`config.mk`:
```
export PLATFORM = asap7
export DESIGN_NAME = bec_load_unit
export DESIGN_NICKNAME = d
export VERILOG_FILES = /design/src/rtl/bec_load_pkg.sv /design/src/rtl/bec_key_shifter.sv /design/src/rtl/bec_load_unit.sv
export SDC_FILE = /design/constraint.sdc
export NUM_CORES = 2
export LEC_CHECK = 0
export ABC_AREA = 1
export BUFFER_PORTS_ARGS = -buffer_cell BUFx4_ASAP7_75t_R
export CORE_AREA = 1 1 38.8 39
export CORNER = TC
export CTS_CLUSTER_SIZE = 28
export DETAILED_ROUTE_END_ITERATION = 12
export DIE_AREA = 0 0 39.8 40
export PLACE_DENSITY = 0.76
export SKIP_CTS_REPAIR_TIMING = 1
export SLEW_MARGIN = 40
export SYNTH_ARGS = -nofsm -noshare
export SYNTH_HDL_FRONTEND = slang
export SYNTH_SLANG_ARGS = --single-unit
```
`constraint.sdc`:
```
# times in ps, capacitances in fF
create_clock -name clk -period 790 [get_ports clk]
set_input_delay 118.5 -clock clk [delete_from_list [all_inputs] [get_ports clk]]
set_output_delay 118.5 -clock clk [all_outputs]
set_load 2 [all_outputs]
```
`src/rtl/bec_load_pkg.sv`:
```
// Shared constants, slot codes and FSM state type for the BEC operand/key load path.
// No logic beyond the slot-code decode helper.
package bec_load_pkg;

  localparam int DEF_M        = 163;
  localparam int DEF_KEY_BITS = 163;

  localparam logic [2:0] SLOT_W1     = 3'd1;
  localparam logic [2:0] SLOT_Z1     = 3'd2;
  localparam logic [2:0] SLOT_W2     = 3'd3;
  localparam logic [2:0] SLOT_Z2     = 3'd4;
  localparam logic [2:0] SLOT_INV_W0 = 3'd5;
  localparam logic [2:0] SLOT_D      = 3'd6;

  localparam logic [5:0] MASK_FULL = 6'h3F;

  typedef enum logic [2:0] {
    ST_IDLE  = 3'd0,
    ST_LOAD  = 3'd1,
    ST_READY = 3'd2,
    ST_RUN   = 3'd3,
    ST_DONE  = 3'd4
  } bec_load_state_t;

  // Codes 0 and 7 map to an empty mask, which is how illegality is detected.
  function automatic logic [5:0] slot_onehot(input logic [2:0] code);
    logic [5:0] oh;
    oh = 6'h00;
    case (code)
      SLOT_W1:     oh = 6'h01;
      SLOT_Z1:     oh = 6'h02;
      SLOT_W2:     oh = 6'h04;
      SLOT_Z2:     oh = 6'h08;
      SLOT_INV_W0: oh = 6'h10;
      SLOT_D:      oh = 6'h20;
      default:     oh = 6'h00;
    endcase
    return oh;
  endfunction

endpackage

```
`src/rtl/bec_key_shifter.sv`:
```
// Scalar-key shift register: loads LSB-in during LOAD, replays MSB-first during RUN.
// One-cycle update per strobe; no backpressure, caller gates strobes by state.
module bec_key_shifter
  import bec_load_pkg::*;
#(
  parameter int KEY_BITS = DEF_KEY_BITS,
  parameter int CW       = $clog2(KEY_BITS + 1)
) (
  input  logic          clk,
  input  logic          rst,
  input  logic          clr,
  input  logic          load_shift,
  input  logic          ki,
  input  logic          replay_shift,
  output logic          key_bit,
  output logic          key_last,
  output logic [CW-1:0] key_cnt
);

  logic [KEY_BITS-1:0] key_sr;

  always_ff @(posedge clk) begin
    if (rst || clr) begin
      key_sr  <= '0;
      key_cnt <= '0;
    end else if (load_shift) begin
      key_sr  <= {key_sr[KEY_BITS-2:0], ki};
      key_cnt <= key_cnt + CW'(1);
    end else if (replay_shift) begin
      key_sr  <= {key_sr[KEY_BITS-2:0], 1'b0};
      key_cnt <= key_cnt - CW'(1);
    end
  end

  assign key_bit  = key_sr[KEY_BITS-1];
  assign key_last = (key_cnt == CW'(1));

endmodule

```
`src/rtl/bec_load_unit.sv`:
```
// Receives operand words and serial key bits, holds them for the ladder, replays key MSB-first.
// Writes/acks land one cycle after the strobe; no backpressure, protocol violations raise sticky err.
module bec_load_unit
  import bec_load_pkg::*;
#(
  parameter int M        = DEF_M,
  parameter int KEY_BITS = DEF_KEY_BITS
) (
  input  logic         clk,
  input  logic         rst,
  input  logic         enable,
  input  logic         load_data,
  input  logic [2:0]   load_status,
  input  logic [M-1:0] data_in,
  input  logic         ki,
  input  logic         next_key,
  input  logic         start,
  input  logic         key_req,
  output logic [M-1:0] w1,
  output logic [M-1:0] z1,
  output logic [M-1:0] w2,
  output logic [M-1:0] z2,
  output logic [M-1:0] inv_w0,
  output logic [M-1:0] d,
  output logic         load_ack,
  output logic         ready,
  output logic         key_bit,
  output logic         key_last,
  output logic         busy,
  output logic         err
);

  localparam int CW = $clog2(KEY_BITS + 1);

  bec_load_state_t state_q, state_nxt;
  logic [5:0]      mask_q, mask_nxt, slot_oh;
  logic [CW-1:0]   key_cnt;
  logic            key_last_raw;
  logic            in_load, wr_en, load_shift, replay_shift;
  logic            key_full, key_full_nxt, err_set;

  always_comb begin
    slot_oh      = slot_onehot(load_status);
    in_load      = (state_q == ST_LOAD);
    wr_en        = enable && in_load && load_data && (slot_oh != 6'h00);
    key_full     = (key_cnt == CW'(KEY_BITS));
    load_shift   = enable && in_load && next_key && !key_full;
    replay_shift = enable && (state_q == ST_RUN) && key_req;
    mask_nxt     = mask_q | (wr_en ? slot_oh : 6'h00);
    key_full_nxt = key_full || (load_shift && (key_cnt == CW'(KEY_BITS - 1)));
    err_set      = enable &&
                   ((in_load && ((load_data && (slot_oh == 6'h00)) || (next_key && key_full))) ||
                    ((state_q == ST_READY) && (load_data || next_key)));
  end

  // Next-state logic; a low enable overrides everything else.
  always_comb begin
    state_nxt = state_q;
    if (!enable) begin
      state_nxt = ST_IDLE;
    end else begin
      case (state_q)
        ST_IDLE:  state_nxt = ST_LOAD;
        ST_LOAD:  if ((mask_nxt == MASK_FULL) && key_full_nxt) state_nxt = ST_READY;
        ST_READY: if (start) state_nxt = ST_RUN;
        ST_RUN:   if (replay_shift && key_last_raw) state_nxt = ST_DONE;
        ST_DONE:  state_nxt = ST_DONE;
        default:  state_nxt = ST_IDLE;
      endcase
    end
  end

  always_ff @(posedge clk) begin
    if (rst) begin
      state_q  <= ST_IDLE;
      mask_q   <= '0;
      err      <= 1'b0;
      load_ack <= 1'b0;
      w1       <= '0;
      z1       <= '0;
      w2       <= '0;
      z2       <= '0;
      inv_w0   <= '0;
      d        <= '0;
    end else begin
      state_q  <= state_nxt;
      load_ack <= wr_en;
      if (!enable) begin
        mask_q <= '0;
        err    <= 1'b0;
      end else begin
        mask_q <= mask_nxt;
        if (err_set) err <= 1'b1;
      end
      // Operand contents deliberately survive an enable drop; only rst clears them.
      if (wr_en) begin
        case (load_status)
          SLOT_W1:     w1     <= data_in;
          SLOT_Z1:     z1     <= data_in;
          SLOT_W2:     w2     <= data_in;
          SLOT_Z2:     z2     <= data_in;
          SLOT_INV_W0: inv_w0 <= data_in;
          SLOT_D:      d      <= data_in;
          default:     ;
        endcase
      end
    end
  end

  always_comb begin
    ready    = (state_q == ST_READY);
    busy     = (state_q == ST_RUN);
    key_last = (state_q == ST_RUN) && key_last_raw;
  end

  bec_key_shifter #(
    .KEY_BITS (KEY_BITS),
    .CW       (CW)
  ) u_key_shifter (
    .clk          (clk),
    .rst          (rst),
    .clr          (!enable),
    .load_shift   (load_shift),
    .ki           (ki),
    .replay_shift (replay_shift),
    .key_bit      (key_bit),
    .key_last     (key_last_raw),
    .key_cnt      (key_cnt)
  );

endmodule

```
==> Word level (Yosys, flattened, before mapping) <==
Index checks and enable logic that the tools add are counted.
W data, S select, Z words.
{ "classes": {"add_sub_neg": 2, "eq_ne": 17, "muxes": 10, "n_bitwise": 2, "reduce_logical": 35} }
{ "op_table": {"columns": ["operator", "count"], "rows": [
  ["$mux W163", 2],
  ["$pmux W6 S6", 1],
  ["$eq A8 B8 Y1 const B", 2],
  ["$logic_and A1 B1 Y1", 16],
  ["$mux W8", 2],
  ["$pmux W3 S5", 1],
  ["$eq A3 B2 Y1 const B", 4],
  ["$eq A3 B3 Y1 const B", 4],
  ["$reduce_and A2 Y1", 6],
  ["$mux W3", 3],
  ["$add A8 B1 Y8 const B", 1],
  ["$eq A8 B1 Y1 const B", 1],
  ["$sub A8 B1 Y8 const B", 1],
  ["$eq A3 B1 Y1 const B", 2],
  ["$eq A6 B6 Y1 const B", 1],
  ["$logic_not A6 Y1", 1],
  ["$mux W6", 1],
  ["$or A6 B6 Y6", 1],
  ["$reduce_bool A6 Y1", 1],
  ["$logic_or A1 B1 Y1", 5],
  ["$ne A2 B1 Y1 const B", 2],
  ["$logic_not A3 Y1", 1],
  ["$reduce_and A3 Y1", 1],
  ["$logic_not A1 Y1", 2],
  ["4 further kinds", 4]
]} }
{ "word_totals": {"regBits": 1160, "input_bits": 174, "output_inout_bits": 984, "wordCells": 78} }

==> Longest topological paths before layout <==
{ "depth": {"word_depth": 10, "ltp_mapped": 12} }

==> Cells and area by module <==
Synthesis repeated with hierarchy kept, for this count alone.
{ "unflattened": {"cells_unflattened": 4984, "hier_area_um2": 663.244} }
{ "by_module_without_submodules": {"columns": ["module", "n_inst", "cells_per_inst", "area_each_um2"], "rows": [
  ["bec_load_unit", 1, 4354, 567.541],
  ["bec_key_shifter", 1, 630, 95.703]
]} }

==> Worst setup path after synthesis <==
No wires, ideal clock.
{ "synth_path": {"path_kind": "input-to-reg", "start": "input load_status[2]", "end": "register inv_w0[100]", "setup_time_ps": 18.0, "arrival_time_ps": 331.2, "slack_ps": 440.9, "path_stages": 11, "n_path_buf": 4, "cell_sequence": "INVx2 OAI21x1 AOI21x1 NAND2x1 BUFx6f NOR2x2 BUFx3 BUFx6f BUFx4f OA21x2 OA21x2"} }
{ "synth_via": {"elab_chain_cells": 5, "word_cells_on_any_way": 10} }
{ "synth_lines": {"columns": ["item", "line_no", "rtl"], "rows": [
  ["start, declared", "bec_load_unit.sv:13", "input logic [2:0] load_status,"],
  ["$eq A3 B3 Y1, or another cell as far along", "bec_load_pkg.sv:29", "case (code)"],
  ["$pmux W6 S6", "bec_load_pkg.sv:29", null],
  ["$reduce_bool A6 Y1", "bec_load_unit.sv:45", "wr_en = enable && in_load && load_data && (slot_oh != 6'h00);"],
  ["$logic_and A1 B1 Y1", "bec_load_unit.sv:45", null],
  ["$reduce_and A2 Y1 (no source line) (*)", null, null],
  ["end signal, assigned", "bec_load_unit.sv:102", "SLOT_INV_W0: inv_w0 <= data_in;"],
  ["end, declared", "bec_load_unit.sv:23", "output logic [M-1:0] inv_w0,"]
]} }
Mark *: on every way between the ends. The rest lies on a longest branch, timed or not.
A chain may end at the register's enable or synchronous reset.

==> Final worst setup path <==
{ "layout_path": {"start": "register state_q[1]", "end": "register inv_w0[150]"} }
{ "layout_via": {"elab_chain_cells": 5} }
{ "layout_lines": {"columns": ["item", "line_no", "rtl"], "rows": [
  ["start, declared", "bec_load_unit.sv:35", "bec_load_state_t state_q, state_nxt;"],
  ["start signal, assigned", "bec_load_unit.sv:86", "state_q <= state_nxt;"],
  ["$eq A3 B1 Y1", "bec_load_unit.sv:44", "in_load = (state_q == ST_LOAD);"],
  ["$logic_and A1 B1 Y1 (3 in series)", "bec_load_unit.sv:45", null],
  ["$reduce_and A2 Y1 (no source line)", null, null]
]} }
Every way passes these cells.

==> summary.md <==
| Metric | Value |
|---|---|
| Status | completed |
| Grt total ovfl | 0 |
| Die height | 40 µm |
| Pwr Total | between 3000 and 4000 µW |
| Xor/xnor share of the synthesized area | 0.0243% |
| Delay-heaviest family, CP | buffers and inverters |
| Worst slack, placed | 161 ps |
| IO Port Bufs | 1,157 |
| Share of the synthesized area in the top cell type | between 50% and 60% |
| Drt first-iter violations | 1,041 |
| #FFs+latches synth | 1,160 |
| Largest net degree at the start of global routing | 160 |
| Register area | 338 µm² |
| First-pass GRT wire length | 28,100 µm |
| Avg Cell Area, Syn | approximately 0.13 µm² |
| R2R Path Start | state_q[1] |
| Wire length on M3 | approximately 8900 µm |
| Synth area leaders | DFFHQNx1 51%, OA21x2 30%, INVx1 6.7% |
| Flop2flop setup slack | 126 ps |
| Overall routing resource usage | 14.4% |
| Compound-Gate Fraction of Synth Area | 36.0% |
| Die Wd | 39.8 µm |
| Syn Nets | 5,149 |
| Drc violations | 0 |
| Crit path depth | 10 |
| Ratio of cells with drive above 1 in the final layout | a little under three fifths |
| WHS Path Cells | 2 |
| CP required | 888 ps |
| Reg2Reg Capture Point | inv_w0[150] |
| Final slew viol count | 0 |
| Cell type with the largest total area after synthesis | DFFHQNx1 |
| R2R cell count | 10 |
| Final Routed Wirelength | 20,100 µm |
| Worst path bufs/invs | 4 |
| Cell Rows | 140 |
| Fmax | 1510 MHz |
| Simple-Gate Fraction of Synth Area | under 10% |
| Critical-path maximum fanout | 69 |
| HP Class | in -> reg |
| Clock Skew | 14.6 ps |
| Worst VDD drop | 3.39 mV |
| Clk pin slew, worst setup/hold paths | 18 ps |
| Post-layout instance area | 804 µm² |
| Placement Cell Area | between 700 and 800 µm² |
| Critical path origin | state_q[1] |
| Number of nets in the layout | 6,080 |
| Final Util | 56.4% |
| Total CTS buffers | 59 |
| Delay of the slowest critical-path stage | 79 ps |
| TritonRoute pass-1 iters | 4 |
| Routed vias | 49,600 |
| Commonest register cell after synthesis | DFFHQNx1 |
| Wire length per cell | around 3.2 µm |
| Multi-input logic area | 247 µm² |
| Pwr/cell area | between 3000 and 4000 nW/µm² |
| Hpwl dp | 14,500 µm |
| Main combinational cell family by area after synthesis | compound AO/OA/AOI/OAI gates |
| Crit path to | inv_w0[150] |
| Starting density of the core | 46.3% |
| Headroom to the max-slew limit | roughly 25% |
| Via-to-Cell Ratio | around 7.9 |
| Worst setup SP type | flip-flop |
| P&R area growth vs syn | 21.7% |
| Netlist cell types | 28 |
| Adder-cell share of the synthesized area | 0% |
| Crit path arrival time | ~760 ps |
| CTS Buffer Depth | 3 |
| Period utilization | 84.0% |
| Post-synthesis sequential area ratio | 51.2% |
| Final Critical Period | 664 ps |
| RD Place Congestion | 0.600 |
| Fin. Hold Viols | 0 |
| Clk sinks | 1,160 |
| RSZ-0062 raised after global routing | no |
| H-Tree Depth | 2 |
| Commonest non-fill, non-tap cell in the layout | OA21x2 |
| Clock Latency Late Sink | between 100 and 150 ps |
| Die area | 1590 µm² |
| M4 wire length | 3710 µm |
| Max-Cap Viols | 0 |
| Post-route M2 wirelength | ~6700 µm |
| Critical-path cell list | NAND3x2 > NOR2x1 > NAND2x1 > NOR2x2 > BUFx3 > BUFx10 > BUFx24 > BUFx24 > OA21x2 > OA21x2 |
| Most frequent cells in the layout | 1,962 x OA21x2, 1,160 x DFFHQNx1, 1,157 x BUFx4, 1,011 x INVx1, 177 x AOI21x1 |
| CORE AREA | 1430 µm² |
| ANT nets after route | 0 |
| Share of flip-flops with an asynchronous set or reset | 0% |
| FILL cells | approximately 6,800 |
| Synth Cell Area | 661 µm² |
| Worst Tran Pin Value | 240 ps |
| Leak | roughly 1 µW |
| Ys Warns | 1 |
| Root buffer cell | BUFx8 |
| Ant. Diodes | 0 |
| Crit Path Class | reg -> reg |
| Vias in the first global route | 41,900 |
| Post-Syn Instances | 4,975 |
| Final setup vio count | 0 |
| # IOs | 1,158 |
| Final WS setup | between 100 and 150 ps |
| CP Capture Type | flip-flop |
| CTS tree | built |
| Worst path slowest cell | NAND2x1 |
| Setup TNS | 0 ps |
==> cells in the mapped netlist (all sizes together), types with 2 or more instances <==
cell	instances
INV	1027
AND3	12
NAND2	19
NOR3	3
AND2	9
OR3	2
DFFHQN	1160
BUF	377
NOR2	27
AO21	167
OAI21	18
AOI21	177
OA21	1962
NAND3	9
==> metal layers <==
metal	vias to the layer above	track usage, %	share of wire (%)
M4	700	8.76	18
M2	27100	32.2	33
M6	6	0.139	0.11
M5	30	3.03	3.7
M7	-	0	0
M3	3949	27.2	44
M1	17800	-	-
==> area by class of cell <==
cell class / count / share of cell area, %
inverter: 1027 / 5.66
clock buffer: 94 / 2.99
tap: 351 / 1.27
clock inverter: 13 / 0.201
timing repair buffer: 1247 / 17.1
multi-input combinational: 2411 / 30.7
sequential: 1160 / 42.1
==> state kept, by name, indices dropped and copies added, names as in the netlist, 6 cells and up <==
register               cells
d                        163
u_key_shifter.key_cnt      8
u_key_shifter.key_sr     163
mask_q                     6
w2                       163
z1                       163
inv_w0                   163
w1                       163
z2                       163
==> power breakdown <==
group / switching, µW / leakage (µW) / internal (µW)
clock: 611 / 0.0386 / 643
combinational: 100 / 0.703 / 72.7
sequential: 5.13 / 0.254 / 1750
total: 716 / 0.995 / 2470
==> metrics by stage <==
stage | hold WS (ps) | cells
6_report | 33.7 | 6303
5_1_grt | 20.3 | 6303
4_1_cts | 18.1 | 6288
3_5_place_dp | 51.6 | 6181
3_3_place_gp | 51.2 | 6161
2_1_floorplan | 50.4 | 4975
==> cells by family after synthesis <==
family | Yosys count
DFF | 1160
buffers and inverters | 1404
and+or+nand+nor | 84
xor gates and xnor gates | 1
AOI/OAI and AO/OA | 2326
==> worst min-delay path by stage <==
stage | startpoint | endpoint | slack, ps
floorplan | u_key_shifter.key_sr[100] | u_key_shifter.key_sr[101] | 50
global placement | u_key_shifter.key_sr[28] | u_key_shifter.key_sr[29] | 51
detailed placement | u_key_shifter.key_sr[12] | u_key_shifter.key_sr[13] | 52
CTS | rst | load_ack | 18
global route | rst | load_ack | 20
finish | rst | load_ack | 34
No activity file was read; power rests on OpenSTA's default activity.
